This run uses the ASAP7 PDK with modified .lib files. The gates' delay, capacitance and power values were changed, so the results differ from those of the original ASAP7. The other PDK files (.lef, .gds, wire RC) are unchanged.

**config.mk**
```make
export PLATFORM = asap7
export DESIGN_NAME = register_bank
export DESIGN_NICKNAME = d
export VERILOG_FILES = /design/src/rtl/register_bank.sv
export SDC_FILE = /design/constraint.sdc
export NUM_CORES = 1
export LEC_CHECK = 0
export BUFFER_PORTS_ARGS = -buffer_cell BUFx3_ASAP7_75t_R
export CORE_MARGIN = 1
export CORE_UTILIZATION = 40
export CORNER = TC
export CTS_BUF_LIST = BUFx4_ASAP7_75t_R
export CTS_CLUSTER_DIAMETER = 25
export DETAILED_ROUTE_END_ITERATION = 8
export GPL_TIMING_DRIVEN = 0
export PLACE_DENSITY = 0.63
export SYNTH_ARGS = -nofsm -noshare
export SYNTH_HDL_FRONTEND = slang
export SYNTH_SLANG_ARGS = --single-unit
export TC_NLDM_LIB_FILES = /design/modified/asap7sc7p5t_AO_RVT_TT_nldm_211120.lib /design/modified/asap7sc7p5t_INVBUF_RVT_TT_nldm_220122.lib /design/modified/asap7sc7p5t_OA_RVT_TT_nldm_211120.lib /design/modified/asap7sc7p5t_SIMPLE_RVT_TT_nldm_211120.lib /design/modified/asap7sc7p5t_SEQ_RVT_TT_nldm_220123.lib
export TNS_END_PERCENT = 30
```
**constraint.sdc**
```tcl
# times in ps, capacitances in fF
create_clock -name CLK -period 695 [get_ports CLK]
set_clock_uncertainty 20 [all_clocks]
set_input_delay 34.75 -clock CLK [delete_from_list [all_inputs] [get_ports CLK]]
set_output_delay 34.75 -clock CLK [all_outputs]
set_load 2 [all_outputs]
```
**src/rtl/register_bank.sv**
```systemverilog
// Bank of DEPTH registers with one hold/load/increment/decrement port and two
// combinational read ports, plus a registered flag reporting counter wrap-around.
module register_bank #(
    parameter int WIDTH    = 16,
    parameter int DEPTH    = 8,
    parameter bit ZERO_REG = 1'b0,
    parameter bit BYPASS   = 1'b1,
    localparam int ADDR_W  = $clog2(DEPTH)
) (
    input  logic              CLK,
    input  logic              RST,
    input  logic [1:0]        OP,
    input  logic [ADDR_W-1:0] WADDR,
    input  logic [WIDTH-1:0]  D,
    input  logic [ADDR_W-1:0] RADDR_A,
    input  logic [ADDR_W-1:0] RADDR_B,
    output logic [WIDTH-1:0]  QA,
    output logic [WIDTH-1:0]  QB,
    output logic              WRAP
);

    localparam logic [1:0] OP_HOLD = 2'b00;
    localparam logic [1:0] OP_LOAD = 2'b01;
    localparam logic [1:0] OP_INC  = 2'b10;
    localparam logic [1:0] OP_DEC  = 2'b11;

    // One extra bit so the range check stays meaningful when DEPTH is a power of two.
    localparam logic [ADDR_W:0] DEPTH_L = (ADDR_W + 1)'(DEPTH);

    logic [WIDTH-1:0] r_mem [DEPTH];
    logic             r_wrap;

    logic             w_waddr_ok;
    logic             w_wr_ok;
    logic             w_byp_ok;
    logic [WIDTH-1:0] w_cur;
    logic [WIDTH-1:0] w_next;
    logic             w_wrap;

    // An address is usable when it exists and is not the hard-wired zero register.
    function automatic logic addr_ok(input logic [ADDR_W-1:0] a);
        return ({1'b0, a} < DEPTH_L) && !(ZERO_REG && (a == '0));
    endfunction

    assign w_waddr_ok = addr_ok(WADDR);
    assign w_wr_ok    = (OP != OP_HOLD) && w_waddr_ok;
    assign w_byp_ok   = BYPASS && !RST && w_wr_ok;
    assign w_cur      = w_waddr_ok ? r_mem[WADDR] : '0;

    always_comb begin
        w_next = w_cur;
        w_wrap = 1'b0;
        case (OP)
            OP_LOAD: w_next = D;
            OP_INC: begin
                w_next = w_cur + 1'b1;
                w_wrap = w_wr_ok && (&w_cur);
            end
            OP_DEC: begin
                w_next = w_cur - 1'b1;
                w_wrap = w_wr_ok && (w_cur == '0);
            end
            default: w_next = w_cur;
        endcase
    end

    assign QA = (w_byp_ok && (RADDR_A == WADDR)) ? w_next :
                (addr_ok(RADDR_A) ? r_mem[RADDR_A] : '0);
    assign QB = (w_byp_ok && (RADDR_B == WADDR)) ? w_next :
                (addr_ok(RADDR_B) ? r_mem[RADDR_B] : '0);

    always_ff @(posedge CLK) begin
        if (RST) begin
            for (int i = 0; i < DEPTH; i++) begin
                r_mem[i] <= '0;
            end
            r_wrap <= 1'b0;
        end else begin
            if (w_wr_ok) begin
                r_mem[WADDR] <= w_next;
            end
            r_wrap <= w_wrap;
        end
    end

    assign WRAP = r_wrap;

endmodule

```
**asap7_excerpts/config.mk**
```make
# From asap7/config.mk (excerpt)
# A value set with ?= is a default, which the design's own settings replace.
export DONT_USE_CELLS          = *x1p*_ASAP7* *xp*_ASAP7*
export DONT_USE_CELLS          += SDF* ICG*
export IO_PLACER_H             ?= M4
export IO_PLACER_V             ?= M5
export MIN_ROUTING_LAYER       ?= M2
export MIN_CLK_ROUTING_LAYER   ?= M4
export MAX_ROUTING_LAYER       ?= M7
```
**asap7_excerpts/tech.lef**
```lef
# From asap7/lef/asap7_tech_1x_201209.lef (excerpt)
LAYER M1
  TYPE ROUTING ;
  DIRECTION VERTICAL ;
  PITCH 0.036 ;
  WIDTH 0.018 ;
END M1
LAYER M2
  TYPE ROUTING ;
  DIRECTION HORIZONTAL ;
  WIDTH 0.018 ;
  PITCH 0.045 0.036 ;
END M2
LAYER M3
  TYPE ROUTING ;
  DIRECTION VERTICAL ;
  PITCH 0.036 ;
  WIDTH 0.018 ;
END M3
LAYER M4
  TYPE ROUTING ;
  DIRECTION HORIZONTAL ;
  PITCH 0.048 ;
  WIDTH 0.024 ;
END M4
LAYER M5
  TYPE ROUTING ;
  DIRECTION VERTICAL ;
  PITCH 0.048 ;
  WIDTH 0.024 ;
END M5
LAYER M6
  TYPE ROUTING ;
  DIRECTION HORIZONTAL ;
  PITCH 0.064 ;
  WIDTH 0.032 ;
END M6
LAYER M7
  TYPE ROUTING ;
  DIRECTION VERTICAL ;
  PITCH 0.064 ;
  WIDTH 0.032 ;
  TYPE ROUTING ;
  DIRECTION VERTICAL ;
END M7
# From asap7/lef/asap7sc7p5t_28_R_1x_220121a.lef (excerpt)
SITE asap7sc7p5t
  CLASS CORE ;
  SIZE 0.054 BY 0.270 ;
END asap7sc7p5t
```
**asap7_excerpts/setRC.tcl**
```tcl
# From asap7/setRC.tcl (excerpt)
# Resistance in kohm and capacitance in fF, per um of wire. Final timing uses extracted values instead.
set_layer_rc -layer M2 -resistance 4.62311E-02 -capacitance 1.84542E-01
set_layer_rc -layer M3 -resistance 3.63251E-02 -capacitance 1.53955E-01
set_layer_rc -layer M4 -resistance 2.03083E-02 -capacitance 1.89434E-01
set_layer_rc -layer M5 -resistance 1.93005E-02 -capacitance 1.71593E-01
set_layer_rc -layer M6 -resistance 1.18619E-02 -capacitance 1.76146E-01
set_layer_rc -layer M7 -resistance 1.25311E-02 -capacitance 1.47030E-01
set_wire_rc -signal -resistance 3.23151E-02 -capacitance 1.73323E-01
set_wire_rc -clock -resistance 5.13971E-02 -capacitance 1.44549E-01
```
**asap7_excerpts/modified/cells.lib**
```liberty
/* modified .lib: these are not the original PDK's values */
/* An excerpt, not the whole library; the values are the modified ones that the flow read. It holds,
   for a selection of cell families, the type with the most total area after synthesis of the first
   run. It also covers part of the worst setup path after layout of the first run. Delay tables are
   given for some arcs of that path, cut to the rows and columns near its slews and loads. Where
   several tables fit an arc's edges, the slowest sets its delay; tables that set no delay on this
   path are left out. Further tables are examples, with their first few index points only. All files
   have the units and conditions of the first. Other cells, attributes and tables are omitted. */
/* /design/modified/asap7sc7p5t_AO_RVT_TT_nldm_211120.lib (modified) */
library (asap7sc7p5t_AO_RVT_TT_nldm_211120) {
  delay_model : table_lookup;
  capacitive_load_unit (1,ff);
  leakage_power_unit : "1pW";
  time_unit : "1ps";
  voltage_unit : "1V";
  input_threshold_pct_fall : 50;
  input_threshold_pct_rise : 50;
  nom_voltage : 0.7;
  output_threshold_pct_fall : 50;
  output_threshold_pct_rise : 50;
  slew_lower_threshold_pct_fall : 10;
  slew_lower_threshold_pct_rise : 10;
  slew_upper_threshold_pct_fall : 90;
  slew_upper_threshold_pct_rise : 90;
  lu_table_template (delay_template_7x7_x1) {
    variable_1 : input_net_transition;
    variable_2 : total_output_net_capacitance;
  }
  cell (AO21x1_ASAP7_75t_R) {
    area : 0.08748;
    leakage_power () {
      value : 101.92;
    }
    pin (Y) {
      direction : output;
      function : "(A1 * A2) + (B)";
    }
    pin (A1) {
      direction : input;
      capacitance : 0.366977;
    }
    pin (A2) {
      direction : input;
      capacitance : 0.376213;
    }
    pin (B) {
      direction : input;
      capacitance : 0.376686;
    }
  }
  cell (AOI221x1_ASAP7_75t_R) {
    area : 0.20412;
    pin (Y) {
      direction : output;
      function : "(!A1 * !B1 * !C) + (!A1 * !B2 * !C) + (!A2 * !B1 * !C) + (!A2 * !B2 * !C)";
      timing () {
        related_pin : "C";
        timing_sense : negative_unate;
        timing_type : combinational;
        when : "(A1 * !A2 * B1 * !B2)";
        cell_rise (delay_template_7x7_x1) {
          index_1 ("10, 20");
          index_2 ("0.72, 1.44");
          values ( \
            "14.9704, 19.608", \
            "18.2194, 22.7932" \
          );
        }
      }
    }
    pin (A1) {
      direction : input;
      capacitance : 0.582303;
    }
    pin (A2) {
      direction : input;
      capacitance : 0.551405;
    }
    pin (B1) {
      direction : input;
      capacitance : 0.582094;
    }
    pin (B2) {
      direction : input;
      capacitance : 0.555129;
    }
    pin (C) {
      direction : input;
      capacitance : 0.573708;
    }
  }
}
/* /design/modified/asap7sc7p5t_INVBUF_RVT_TT_nldm_220122.lib (modified) */
library (asap7sc7p5t_INVBUF_RVT_TT_nldm_211120) {
  lu_table_template (delay_template_7x7_x1) {
    variable_1 : input_net_transition;
    variable_2 : total_output_net_capacitance;
  }
  power_lut_template (power_template_7x7_x1) {
    variable_1 : input_transition_time;
    variable_2 : total_output_net_capacitance;
  }
  cell (BUFx2_ASAP7_75t_R) {
    area : 0.0729;
    leakage_power () {
      value : 69.5773;
    }
    pin (Y) {
      direction : output;
      function : "A";
      internal_power () {
        related_pin : "A";
        rise_power (power_template_7x7_x1) {
          index_1 ("5, 10");
          index_2 ("1.44, 2.88, 5.76");
          values ( \
            "0.140772, 0.147504, 0.153583", \
            "0.13782, 0.143993, 0.150877" \
          );
        }
      }
    }
    pin (A) {
      direction : input;
      capacitance : 0.352624;
    }
  }
  cell (BUFx6f_ASAP7_75t_R) {
    area : 0.1458;
    pin (Y) {
      direction : output;
      function : "A";
      timing () {
        related_pin : "A";
        timing_sense : positive_unate;
        timing_type : combinational;
        cell_rise (delay_template_7x7_x1) {
          index_1 ("20, 40, 80");
          index_2 ("2.88, 5.76");
          values ( \
            "28.2075, 31.649", \
            "35.3357, 38.8827", \
            "45.0554, 48.7689" \
          );
        }
      }
    }
    pin (A) {
      direction : input;
      capacitance : 0.793894;
    }
  }
  cell (INVx1_ASAP7_75t_R) {
    area : 0.04374;
    leakage_power () {
      value : 49.1124;
    }
    pin (Y) {
      direction : output;
      function : "!A";
    }
    pin (A) {
      direction : input;
      capacitance : 0.502142;
    }
  }
  cell (INVx2_ASAP7_75t_R) {
    area : 0.05832;
    pin (Y) {
      direction : output;
      function : "!A";
      timing () {
        related_pin : "A";
        timing_sense : negative_unate;
        timing_type : combinational;
        cell_fall (delay_template_7x7_x1) {
          index_1 ("40, 80, 160");
          index_2 ("1.44, 2.88");
          values ( \
            "20.5377, 28.1578", \
            "26.7962, 37.3369", \
            "34.5444, 49.1238" \
          );
        }
      }
    }
    pin (A) {
      direction : input;
      capacitance : 0.966176;
    }
  }
}
/* /design/modified/asap7sc7p5t_OA_RVT_TT_nldm_211120.lib (modified) */
library (asap7sc7p5t_OA_RVT_TT_nldm_211120) {
  lu_table_template (delay_template_7x7_x1) {
    variable_1 : input_net_transition;
    variable_2 : total_output_net_capacitance;
  }
  power_lut_template (power_template_7x7_x1) {
    variable_1 : input_transition_time;
    variable_2 : total_output_net_capacitance;
  }
  cell (OA211x2_ASAP7_75t_R) {
    area : 0.11664;
    leakage_power () {
      value : 82.3919;
    }
    pin (Y) {
      direction : output;
      function : "(A1 * B * C) + (A2 * B * C)";
      timing () {
        related_pin : "A2";
        timing_sense : positive_unate;
        timing_type : combinational;
        cell_fall (delay_template_7x7_x1) {
          index_1 ("10, 20");
          index_2 ("2.88, 5.76");
          values ( \
            "53.0577, 62.1946", \
            "57.2367, 66.3853" \
          );
        }
      }
      internal_power () {
        related_pin : "C";
        when : "(!A1 * A2 * B)";
        rise_power (power_template_7x7_x1) {
          index_1 ("5, 10, 20");
          index_2 ("1.44, 2.88");
          values ( \
            "0.125891, 0.130026", \
            "0.124573, 0.128801", \
            "0.123634, 0.127538" \
          );
        }
      }
    }
    pin (A1) {
      direction : input;
      capacitance : 0.473449;
    }
    pin (A2) {
      direction : input;
      capacitance : 0.501401;
    }
    pin (B) {
      direction : input;
      capacitance : 0.381998;
    }
    pin (C) {
      direction : input;
      capacitance : 0.39232;
    }
  }
}
/* /design/modified/asap7sc7p5t_SIMPLE_RVT_TT_nldm_211120.lib (modified) */
library (asap7sc7p5t_SIMPLE_RVT_TT_nldm_211120) {
  lu_table_template (delay_template_7x7_x1) {
    variable_1 : input_net_transition;
    variable_2 : total_output_net_capacitance;
  }
  cell (AND2x4_ASAP7_75t_R) {
    area : 0.1458;
    pin (Y) {
      direction : output;
      function : "(A * B)";
      timing () {
        related_pin : "A";
        timing_sense : positive_unate;
        timing_type : combinational;
        cell_fall (delay_template_7x7_x1) {
          index_1 ("20, 40, 80");
          index_2 ("2.88, 5.76");
          values ( \
            "40.8365, 45.9606", \
            "51.8852, 57.0055", \
            "67.5855, 73.2513" \
          );
        }
      }
    }
    pin (A) {
      direction : input;
      capacitance : 0.848941;
    }
    pin (B) {
      direction : input;
      capacitance : 0.818726;
    }
  }
  cell (AND3x1_ASAP7_75t_R) {
    area : 0.08748;
    leakage_power () {
      value : 94.7144;
    }
    pin (Y) {
      direction : output;
      function : "(A * B * C)";
    }
    pin (A) {
      direction : input;
      capacitance : 0.489497;
    }
    pin (B) {
      direction : input;
      capacitance : 0.459002;
    }
    pin (C) {
      direction : input;
      capacitance : 0.458401;
    }
  }
  cell (FAx1_ASAP7_75t_R) {
    area : 0.20412;
    leakage_power () {
      value : 144.289;
    }
    pin (CON) {
      direction : output;
      function : "(!A * !B) + (!A * !CI) + (!B * !CI)";
      timing () {
        related_pin : "A";
        timing_sense : negative_unate;
        timing_type : combinational;
        when : "(B * !CI)";
        cell_rise (delay_template_7x7_x1) {
          index_1 ("10, 20, 40");
          index_2 ("1.44, 2.88, 5.76");
          values ( \
            "35.9141, 51.0867, 81.3757", \
            "39.785, 55.018, 85.3359", \
            "47.0225, 62.3364, 92.6141" \
          );
        }
      }
    }
    pin (SN) {
      direction : output;
      function : "(A * B * !CI) + (A * !B * CI) + (!A * B * CI) + (!A * !B * !CI)";
    }
    pin (A) {
      direction : input;
      capacitance : 1.57119;
    }
    pin (B) {
      direction : input;
      capacitance : 1.71717;
    }
    pin (CI) {
      direction : input;
      capacitance : 1.28524;
    }
  }
  cell (NAND2x1_ASAP7_75t_R) {
    area : 0.08748;
    leakage_power () {
      value : 60.2154;
    }
    pin (Y) {
      direction : output;
      function : "(!A) + (!B)";
      timing () {
        related_pin : "A";
        timing_sense : negative_unate;
        timing_type : combinational;
        cell_fall (delay_template_7x7_x1) {
          index_1 ("10, 20");
          index_2 ("0.72, 1.44");
          values ( \
            "11.456, 14.2228", \
            "13.8277, 17.0832" \
          );
        }
      }
    }
    pin (A) {
      direction : input;
      capacitance : 0.802048;
    }
    pin (B) {
      direction : input;
      capacitance : 0.802168;
    }
  }
  cell (NOR3x1_ASAP7_75t_R) {
    area : 0.16038;
    leakage_power () {
      value : 51.5273;
    }
    pin (Y) {
      direction : output;
      function : "(!A * !B * !C)";
      timing () {
        related_pin : "A";
        timing_sense : negative_unate;
        timing_type : combinational;
        cell_rise (delay_template_7x7_x1) {
          index_1 ("5, 10, 20");
          index_2 ("0.72, 1.44");
          values ( \
            "10.9044, 14.4598", \
            "12.507, 16.161", \
            "15.3592, 19.5613" \
          );
        }
      }
    }
    pin (A) {
      direction : input;
      capacitance : 0.881613;
    }
    pin (B) {
      direction : input;
      capacitance : 0.856401;
    }
    pin (C) {
      direction : input;
      capacitance : 0.827584;
    }
  }
  cell (OR3x1_ASAP7_75t_R) {
    area : 0.08748;
    leakage_power () {
      value : 81.0049;
    }
    pin (Y) {
      direction : output;
      function : "(A) + (B) + (C)";
      timing () {
        related_pin : "B";
        timing_sense : positive_unate;
        timing_type : combinational;
        cell_fall (delay_template_7x7_x1) {
          index_1 ("5, 10, 20");
          index_2 ("2.88, 5.76, 11.52");
          values ( \
            "54.6816, 69.918, 98.1868", \
            "56.3791, 71.6126, 99.9087", \
            "59.9216, 75.1575, 103.475" \
          );
        }
      }
    }
    pin (A) {
      direction : input;
      capacitance : 0.579679;
    }
    pin (B) {
      direction : input;
      capacitance : 0.542001;
    }
    pin (C) {
      direction : input;
      capacitance : 0.542281;
    }
  }
  cell (XNOR2x2_ASAP7_75t_R) {
    area : 0.16038;
    leakage_power () {
      value : 146.653;
    }
    pin (Y) {
      direction : output;
      function : "(A * B) + (!A * !B)";
      timing () {
        related_pin : "A";
        timing_sense : negative_unate;
        timing_type : combinational;
        when : "!B";
        cell_fall (delay_template_7x7_x1) {
          index_1 ("10, 20, 40");
          index_2 ("1.44, 2.88");
          values ( \
            "48.5433, 53.5178", \
            "52.7987, 57.7522", \
            "59.1844, 64.1445" \
          );
        }
      }
    }
    pin (A) {
      direction : input;
      capacitance : 0.661405;
    }
    pin (B) {
      direction : input;
      capacitance : 0.639437;
    }
  }
}
/* /design/modified/asap7sc7p5t_SEQ_RVT_TT_nldm_220123.lib (modified) */
library (asap7sc7p5t_SEQ_RVT_TT_nldm_220123) {
  lu_table_template (delay_template_7x7) {
    variable_1 : input_net_transition;
    variable_2 : total_output_net_capacitance;
  }
  power_lut_template (passive_power_template_7x1) {
    variable_1 : input_transition_time;
  }
  cell (DFFHQNx1_ASAP7_75t_R) {
    area : 0.2916;
    leakage_power () {
      value : 156.221;
    }
    pin (QN) {
      direction : output;
      function : "IQN";
      timing () {
        related_pin : "CLK";
        timing_sense : non_unate;
        timing_type : rising_edge;
        cell_rise (delay_template_7x7) {
          index_1 ("20, 40, 80");
          index_2 ("0.72, 1.44, 2.88");
          values ( \
            "81.4353, 89.0966, 101.558", \
            "89.9145, 97.5793, 110.05", \
            "101.606, 109.241, 121.719" \
          );
        }
      }
    }
    pin (CLK) {
      direction : input;
      capacitance : 0.351305;
      internal_power () {
        when : "(!D * !QN)";
        fall_power (passive_power_template_7x1) {
          index_1 ("5, 10");
          values ( \
            "0.516453, 0.513365" \
          );
        }
      }
    }
    pin (D) {
      direction : input;
      capacitance : 0.413528;
    }
    ff (IQN,IQNN) {
      clocked_on : "CLK";
      next_state : "!D";
    }
  }
}
```
(results with the modified .lib)
-- After elaboration in Yosys (flattened, before gate mapping)
Memory sizes are Yosys's and may differ from the RTL's.
Index checks and enable logic that the tools add are counted.
W data, S select, Z words.
- register bits: 1
- input bits: 29
- word-level logic and storage cells: 31
- memories kept: 1
- bits in writable memories: 128
- add/subtract/negate cells: 2
- mux-type cells: 12
- equality and inequality tests: 5
- reduce and logical (&&, ||, !) cells: 10
- memory list (memory ; depth ; width ; rd ports ; clocked after Yosys merged registers in ; wr ports ; line ; text):
    r_mem ; 8 ; 16 ; 3 ; 0 ; 8 ; 30 ; logic [WIDTH-1:0] r_mem [DEPTH];
- operator list (cell ; count):
    $mux W16 ; 3
    $pmux W16 S3 ; 1
    $add A16 B1 Y16 const B ; 1
    $logic_not A16 Y1 ; 1
    $reduce_and A16 Y1 ; 1
    $reduce_or A16 Y1 ; 1
    $sub A16 B1 Y16 const B ; 1
    $eq A3 B3 Y1 ; 2
    $mux W1 ; 6
    $logic_and A1 B1 Y1 ; 5
    $eq A2 B2 Y1 const B ; 2
    $mux W3 ; 1
    $eq A2 B1 Y1 const B ; 1
    $pmux W1 S2 ; 1
    $reduce_bool A2 Y1 ; 1
    $logic_not A1 Y1 ; 1

-- Depth between registers and ports, before layout
Gate-level depths: netlist of the first run.
- depth in word-level cells: 6
- gate-level depth with buffers: 17

-- Least setup slack after synthesis of the first run
Ideal clock, no wire load.
- path kind: flip-flop to output port
- start: mem r_mem[7][0]
- end: out QA[10]
- data required time: 640.2 ps
- stages on the path, launching flop included: 16
- buffers on the path: 3
- slack: -70.1 ps
- arrival: 710.3 ps
- cell sequence: DFFHQNx1 > BUFx2 > NAND2x1 > OA211x2 > OR3x1 > AND2x2 > BUFx6f > FAx1 > INVx1 > OR5x1 > OR3x1 > AND2x2 > XNOR2x2 > AOI211x1 > AO21x1 > BUFx2
- RTL lines (item ; line ; text):
    from (decl) ; 30 ;
    to (decl) ; 17 ; output logic [WIDTH-1:0] QA,

-- Use of the excerpt's cells after synthesis of the first run
- cells by type (cell ; count ; total area (um^2)):
    DFFHQNx1 ; 129 ; 37.616
    OA211x2 ; 164 ; 19.129
    BUFx2 ; 245 ; 17.860
    NAND2x1 ; 185 ; 16.184
    AO21x1 ; 160 ; 13.997
    AND3x1 ; 145 ; 12.685
    OR3x1 ; 117 ; 10.235
    INVx1 ; 127 ; 5.555
    XNOR2x2 ; 14 ; 2.245
    BUFx6f ; 10 ; 1.458
    NOR3x1 ; 9 ; 1.443
    AND2x4 ; 3 ; 0.437
    AOI221x1 ; 2 ; 0.408
    FAx1 ; 1 ; 0.204
    INVx2 ; 3 ; 0.175
    other types (31) ; 266 ; 31.464
    all cells ; 1580 ; 171.096

-- Slew, load and delay along the final worst setup path of the first run
Extracted parasitics: loads include the wires, and delays are computed at the effective capacitance, not at the whole load.
- path kind: flip-flop to output port
- launch clock arrival: 109.7 ps
- arcs (cell ; timing arc ; edges ; input wire delay (ps) ; input slew (ps) ; output load (fF) ; arc delay (ps)):
    DFFHQNx1 ; CLK -> QN ; rise -> rise ; 0.0 ; 32.0 ; 0.90 ; 88.4
    BUFx6f ; A -> Y ; rise -> rise ; 0.1 ; 30.2 ; 2.74 ; 31.6
    NAND2x1 ; A -> Y ; rise -> fall ; 0.5 ; 12.9 ; 0.53 ; 11.4
    OA211x2 ; B -> Y ; fall -> fall ; 0.0 ; 13.6 ; 0.62 ; 51.5
    OR3x1 ; B -> Y ; fall -> fall ; 0.0 ; 18.2 ; 2.94 ; 59.4
    AND2x4 ; A -> Y ; fall -> fall ; 0.5 ; 40.5 ; 2.67 ; 51.6
    FAx1 ; A -> CON ; fall -> rise ; 0.4 ; 16.9 ; 1.93 ; 43.8
    INVx2 ; A -> Y ; rise -> fall ; 0.1 ; 79.6 ; 1.88 ; 29.9
    BUFx6f ; A -> Y ; fall -> fall ; 0.1 ; 36.0 ; 1.60 ; 35.8
    AOI221x1 ; C -> Y ; fall -> rise ; 0.3 ; 10.7 ; 0.99 ; 16.9
    AND4x1 ; D -> Y ; rise -> rise ; 0.2 ; 30.0 ; 0.64 ; 54.3
    OA22x2 ; B1 -> Y ; rise -> rise ; 0.0 ; 24.0 ; 2.74 ; 43.4
    BUFx6f ; A -> Y ; rise -> rise ; 0.5 ; 26.5 ; 2.62 ; 30.1
    XNOR2x2 ; A -> Y ; rise -> fall ; 0.4 ; 12.5 ; 0.64 ; 46.8
    OA211x2 ; A2 -> Y ; fall -> fall ; 0.0 ; 12.6 ; 5.56 ; 61.8
    AO21x1 ; A1 -> Y ; fall -> fall ; 1.9 ; 44.3 ; 2.01 ; 38.7
    BUFx6f ; A -> Y ; fall -> fall ; 0.6 ; 21.2 ; 2.26 ; 30.2
- arrival: 841.0 ps
- data required time: 640.2 ps
- slack: -200.7 ps

(results with the modified .lib)
==> run summary, run 1 <==
Most used DFF post-synth -> DFFHQNx1
Via count -> 15.76k
Violated checks -> negative setup slack
Adder-Cell Fraction of Synth Area -> 0.001193
Slew @ Worst Pin -> 125.7 ps
Xor/xnor share of the synthesized area -> 0.01602
1st-pass router iterations -> 4
Rel. slew slack -> 0.6072
Initial Util -> 0.4042
TritonCTS Buffers -> 17
Htree depth -> 4
Most numerous cell in the Yosys netlist -> BUFx2
CTS tree -> built
Simple-gate portion of the synthesized area -> 0.2920
Vias in the first global route -> 13.44k
Most frequent cells after synthesis -> BUFx2 (245), NAND2x1 (185), OA211x2 (164)
Setup Viol. Count Final -> 68
Clk buf depth -> 2
Final TNS setup -> -5080 ps
First-pass GRT wire length -> 8263 µm
Vias per std cell -> 8.618
Yosys top cell area share -> 0.2199
Post-synth ARST share -> 0
Max-cap violations -> 0
I/O pin count -> 62
N_diodes -> 0
Largest area contributor in the netlist -> DFFHQNx1
RSZ-0062 raised after global routing -> yes
Die width -> 22.68 µm
Port bufs -> 51
Worst Path Required -> 640 ps
Largest cells by area after synthesis -> DFFHQNx1 (22%), OA211x2 (11%), BUFx2 (10%)
WS Path Type -> flop to output port
Synthesized cell area -> 171.1 µm²
Number of remaining DRC errors -> 0
Place WS -> -201.6 ps
Post-Syn Instances -> 1580
Iter 0 DRT Violations -> 499
Clock slew at reported path FFs -> 32 ps
Post-layout util -> 0.4514
Slew Limit Fails -> 0
Root Driver -> BUFx4
Pin count of the biggest net entering global routing -> 17
Hold crit path type -> input port to flop
Cell variety after synth -> 46
Tmin final -> 895.7 ps
Core area -> 423.3 µm²
Die height -> 22.68 µm
Synth warn -> 1
Arrival @ worst endpoint -> 841 ps
Worst skew pair latency -> 111 ps
Mean Syn Cell Area -> 0.1083 µm²
Yosys reg bits -> 129
Fmax -> 1116 MHz
Crit share post-route -> 1.289
WHS -> 12.08 ps
Overflow after GRT -> 0
# rows -> 76
Status -> complete, but fails checks
Post-route setup slack -> -200.7 ps
Final #Nets -> 1694
Pwr dens -> 2935 mW/mm²
GP Congestion -> 0.6680
Layout area overhead -> 11.67%
Final WL -> 5865 µm
Wirelength per Cell -> 3.207 µm
Die area -> 514.4 µm²
Sink Count -> 129
Final hold violation count -> 0
Sequential share of the synthesized area -> 0.2199
Synthesized Nets -> 1610
Startpoint types -> flop
Lkg Pwr -> 123.6 nW
Share of layout cells above drive strength 1 -> 0.4156
VDD IR max -> 0.0009414 V
Detail Placement HPWL -> 4501 µm
Crit path max fanout -> 6
Total track usage -> 0.1347
CP endpoint kind -> output port
Main combinational cell family by area after synthesis -> compound AO/OA/AOI/OAI gates
Compound-cell area share of the yosys netlist -> 0.3096
Remaining antenna violation count -> 0
stage by stage:
step | cell area [µm²] | total power, W | std cells
5_1_grt | 191.1 | 0.0005759 | 1829
6_report | 191.1 | 0.0005608 | 1829
3_3_place_gp | 180.3 | 0.0004202 | 1783
4_1_cts | 189.0 | 0.0005511 | 1825
2_1_floorplan | 171.4 | 0.0003746 | 1580
3_5_place_dp | 180.3 | 0.0004209 | 1783
flip-flops by register name, summed over array words and instances (netlist names):
register and count:
WRAP 1, r_mem 128
cells by family (layout without fill, tap and decap cells):
group	Yosys count	after routing
AO/OA/AOI/OAI	475	475
buffers and inverters	407	504
adder cells (fa/ha/maj)	1	1
XOR/XNOR	17	17
flip-flops	129	129
AND/OR/NAND/NOR	551	551
per-layer routing:
layer | GRT usage | up-vias | routed length [µm]
M1 | - | 5575 | -
M2 | 0.3144 | 8461 | 2063
M3 | 0.2669 | 1541 | 2752
M4 | 0.04419 | 175 | 876
M5 | 0.02996 | 10 | 169
M6 | 0 | 0 | 3
M7 | 0 | - | 0
final cells by class:
type	instances	area (µm²)
timing repair buffer	102	13.47
buffer	240	20.14
inverter	130	5.876
multi-input combinational	1044	106.5
tap	152	4.432
sequential	129	37.62
clock buffer	17	1.735
fill	2301	232.2
clock inverter	15	1.268
placed cells by master, fill, tap and decap left out, types with 8 or more instances in the layout:
master and instances:
XNOR2x2 14, AOI21x1 10, OA211x2 164, NAND2x1 182, DFFHQNx1 129, INVx2 16
OAI21x1 41, AND2x2 31, BUFx4 18, OA31x2 13, OR4x1 11, BUFx3 57
NOR3x1 8, BUFx2 182, BUFx6f 95, OAI22x1 10, OA21x2 42, OR3x1 115
AO21x1 157, AND3x1 145, OR2x2 15, INVx4 8, AO32x1 9, INVx1 117
AND4x1 15
where the power goes:
part           internal, W  leakage, nW  switching, W
clock network    0.0000428         2.43     0.0000795
logic             0.000106          102      0.000118
registers         0.000208         19.4    0.00000615
worst max-delay path, stage by stage (launching register included):
cell and delay, ps:
DFFHQNx1 88, BUFx6f 32, NAND2x1 11, OA211x2 51
OR3x1 59, AND2x4 52, FAx1 44, INVx2 30
BUFx6f 36, AOI221x1 17, AND4x1 54, OA22x2 43
BUFx6f 30, XNOR2x2 47, OA211x2 62, AO21x1 39
BUFx6f 30
final timing paths:
path	from	end	slack [ps]	cells past startpoint
hold / removal	D[0]	r_mem[7][0]	12	4
setup reg to reg	r_mem[5][0]	r_mem[0][8]	-71	17
hold reg to reg	r_mem[0][12]	r_mem[0][12]	94	2
setup / recovery	r_mem[5][0]	QA[8]	-201	16
timing repair:
item,CTS,global route
endpoints found under the setup margin,101,84
pin swaps,59,35
hold buffers,3,1
resized for setup,80,34
hold endpoints to repair,4,1
setup buffers,35,12
Note: power is estimated with default switching activity, not from simulation.
==> run 2: changes to the inputs <==
--- a/config.mk
+++ b/config.mk
@@ -14,6 +14,7 @@
 export DETAILED_ROUTE_END_ITERATION = 8
 export GPL_TIMING_DRIVEN = 0
 export PLACE_DENSITY = 0.63
+export SLEW_MARGIN = 20
 export SYNTH_ARGS = -nofsm -noshare
 export SYNTH_HDL_FRONTEND = slang
 export SYNTH_SLANG_ARGS = --single-unit
==> constraint.sdc (replaced) <==
# times in ps, capacitances in fF
create_clock -name CLK -period 695 [get_ports CLK]
set_clock_uncertainty 20 [all_clocks]
set_input_delay 34.75 -clock CLK [delete_from_list [all_inputs] [get_ports CLK]]
set_output_delay 34.75 -clock CLK [all_outputs]
set_load 10 [all_outputs]
(results with the modified .lib)
==> run 2 against run 1 <==
- the flow still finishes with violations (negative setup slack)
- clock power decreased by 3%
- final area up 0.74%
- setup slack got worse by 12 ps
- critical path depth unchanged
- power up 4.4%
- final cell count up 0.22%
- sequential cell count did not move
==> run summary, run 2 (synthesis results as in run 1) <==
Status -> complete, but fails checks
Violated checks -> negative setup slack
Slew Limit Fails -> 0
RSZ-0062 raised after global routing -> yes
Max-cap violations -> 0
Final WL -> 5821 µm
Most frequent cells in the layout -> NAND2x1 (185), BUFx2 (176), OA211x2 (164)
Arrival @ worst endpoint -> 853 ps
Iter 0 DRT Violations -> 501
Fmax -> 1101 MHz
WL M2 -> 2100 µm
Fill cell count -> 2230
M4 Use GR -> 0.04115
Pin count of the biggest net entering global routing -> 17
Clock slew at reported path FFs -> 31 ps
Overflow after GRT -> 0
Slowest stage cell, crit path -> DFFHQNx1
VDD IR max -> 0.001111 V
Layer with the highest usage -> M2
Final Instance Area -> 192.5 µm²
Die width -> 22.68 µm
Worst-path cell chain -> AND2x2, AO21x1, OA211x2, NAND3x2, FAx1, INVx2, BUFx6f, AOI221x1, AND4x1, OA22x2, OR5x1, OA211x2, AND3x4, BUFx12f, AOI21x1, BUFx6f
Crit path max fanout -> 7
Worst Path Required -> 640 ps
M4 wire length -> 842 µm
Initial Util -> 0.4042
CP endpoint kind -> output port
Place WS -> -213.3 ps
First-pass GRT wire length -> 8192 µm
CP bufs+invs -> 4
Share of layout cells above drive strength 1 -> 0.4111
Reg2reg end -> r_mem[3][12]
Lkg Pwr -> 124.6 nW
Clk buf depth -> 2
Most common cell after layout, fill and taps aside -> NAND2x1
GP Congestion -> 0.6886
Final hold violation count -> 0
Detail Placement HPWL -> 4487 µm
Worst reg2reg path depth -> 16
Vias in the first global route -> 13.18k
Vias per std cell -> 8.668
Wirelength per Cell -> 3.176 µm
M3 Use GR -> 0.2633
M2 Resource Use GR -> 0.3178
Die height -> 22.68 µm
Stages on worst setup path -> 16
WS Path Type -> flop to output port
Worst skew pair latency -> 107 ps
CTS tree -> built
Slew @ Worst Pin -> 124.7 ps
Crit share post-route -> 1.306
Reg2reg start -> r_mem[5][1]
Hold crit path type -> input port to flop
Core area -> 423.3 µm²
Root Driver -> BUFx4
Post-layout util -> 0.4547
Number of remaining DRC errors -> 0
Delay-heaviest family, CP -> simple AND/OR/NAND/NOR gates
1st-pass router iterations -> 4
Setup Viol. Count Final -> 83
Via count -> 15.89k
Port bufs -> 51
I/O pin count -> 62
Post-route setup slack -> -212.9 ps
Post-DP Area -> 180.6 µm²
# rows -> 76
M3 wire len -> 2723 µm
Biggest register -> r_mem
Tmin final -> 907.9 ps
Sink Count -> 129
Rel. slew slack -> 0.6102
Total track usage -> 0.1329
Final #Nets -> 1698
Max reg flops -> 128
Pwr dens -> 3043 mW/mm²
Crit-path max cell delay -> 95 ps
Remaining antenna violation count -> 0
Htree depth -> 4
Die area -> 514.4 µm²
Startpoint types -> flop
Critical path origin -> r_mem[5][1]
Critical Path End -> QB[12]
R2r setup slk -> -83 ps
Layout area overhead -> 12.49%
TritonCTS Buffers -> 17
N_diodes -> 0
[run 2: changes by cell type in the layout (fill, tap and decap cells not counted), moves of 2 or more]
cell,delta
NAND2x2,-3
AND2x2,-2
AND2x4,+2
BUFx2,-6
INVx2,-8
INVx1,+10
BUFx6f,-10
INVx4,-3
BUFx12f,+10
INVx3,+3
BUFx3,+10
NAND2x1,+3
[run 2: what timing repair did]
action,in CTS,in global routing
hold endpoints to repair,4,1
gates resized for setup,81,59
hold buffers,3,1
setup buffers,30,18
cloned,0,0
pin swaps,32,41
setup endpoints to repair,92,88
[run 2: tightest hold or removal path, stage by stage]
cell and delay [ps]:
BUFx3 20, AO21x1 20, AO32x1 18, AO21x2 31, OA21x2 39
[run 2: report_power, final]
group | internal [W] | switching [W] | leakage, nW
registers | 0.000208 | 0.00000605 | 19.4
logic | 0.000111 | 0.000142 | 103
clock network | 0.0000414 | 0.0000767 | 2.12
[run 2: metal layers]
metal  share of wire  vias to the layer above
M1                 -                     5582
M2              0.36                     8563
M3              0.47                     1562
M4              0.14                      171
M5             0.025                       10
M6            0.0014                        0
M7                 0                        -
[run 2: how the worst min path moves through the flow]
stage | from | endpoint | slack, ps | cells past startpoint
finish | D[2] | r_mem[7][2] | 10 | 5
global route | D[2] | r_mem[7][2] | 4 | 5
CTS | D[2] | r_mem[7][2] | 7 | 5
detailed placement | r_mem[6][12] | r_mem[6][12] | 90 | 2
global placement | r_mem[6][12] | r_mem[6][12] | 92 | 2
floorplan | RST | r_mem[4][12] | 76 | 3
[run 2: cell type report]
cell class | count | area, µm² | area share
multi-input cells | 1044 | 106.6 | 0.5540
clock buffers | 17 | 1.735 | 0.009014
clock inverters | 15 | 1.079 | 0.005606
plain buffers | 244 | 20.57 | 0.1069
inverters | 130 | 5.774 | 0.03000
flip-flops and latches | 129 | 37.62 | 0.1954
repair buffers | 102 | 14.64 | 0.07605
well taps | 152 | 4.432 | 0.02303
[run 2: through the flow]
step	total power, W	setup TNS, ps	hold WS, ps	cells
finish	0.0005856	-5815	9.587	1833
global route	0.0006010	-7301	3.884	1833
CTS	0.0005714	-5505	6.704	1831
detailed placement	0.0004445	-7377	90.16	1783
global placement	0.0004439	-7288	91.66	1783
floorplan	0.0003983	-1244	75.70	1580
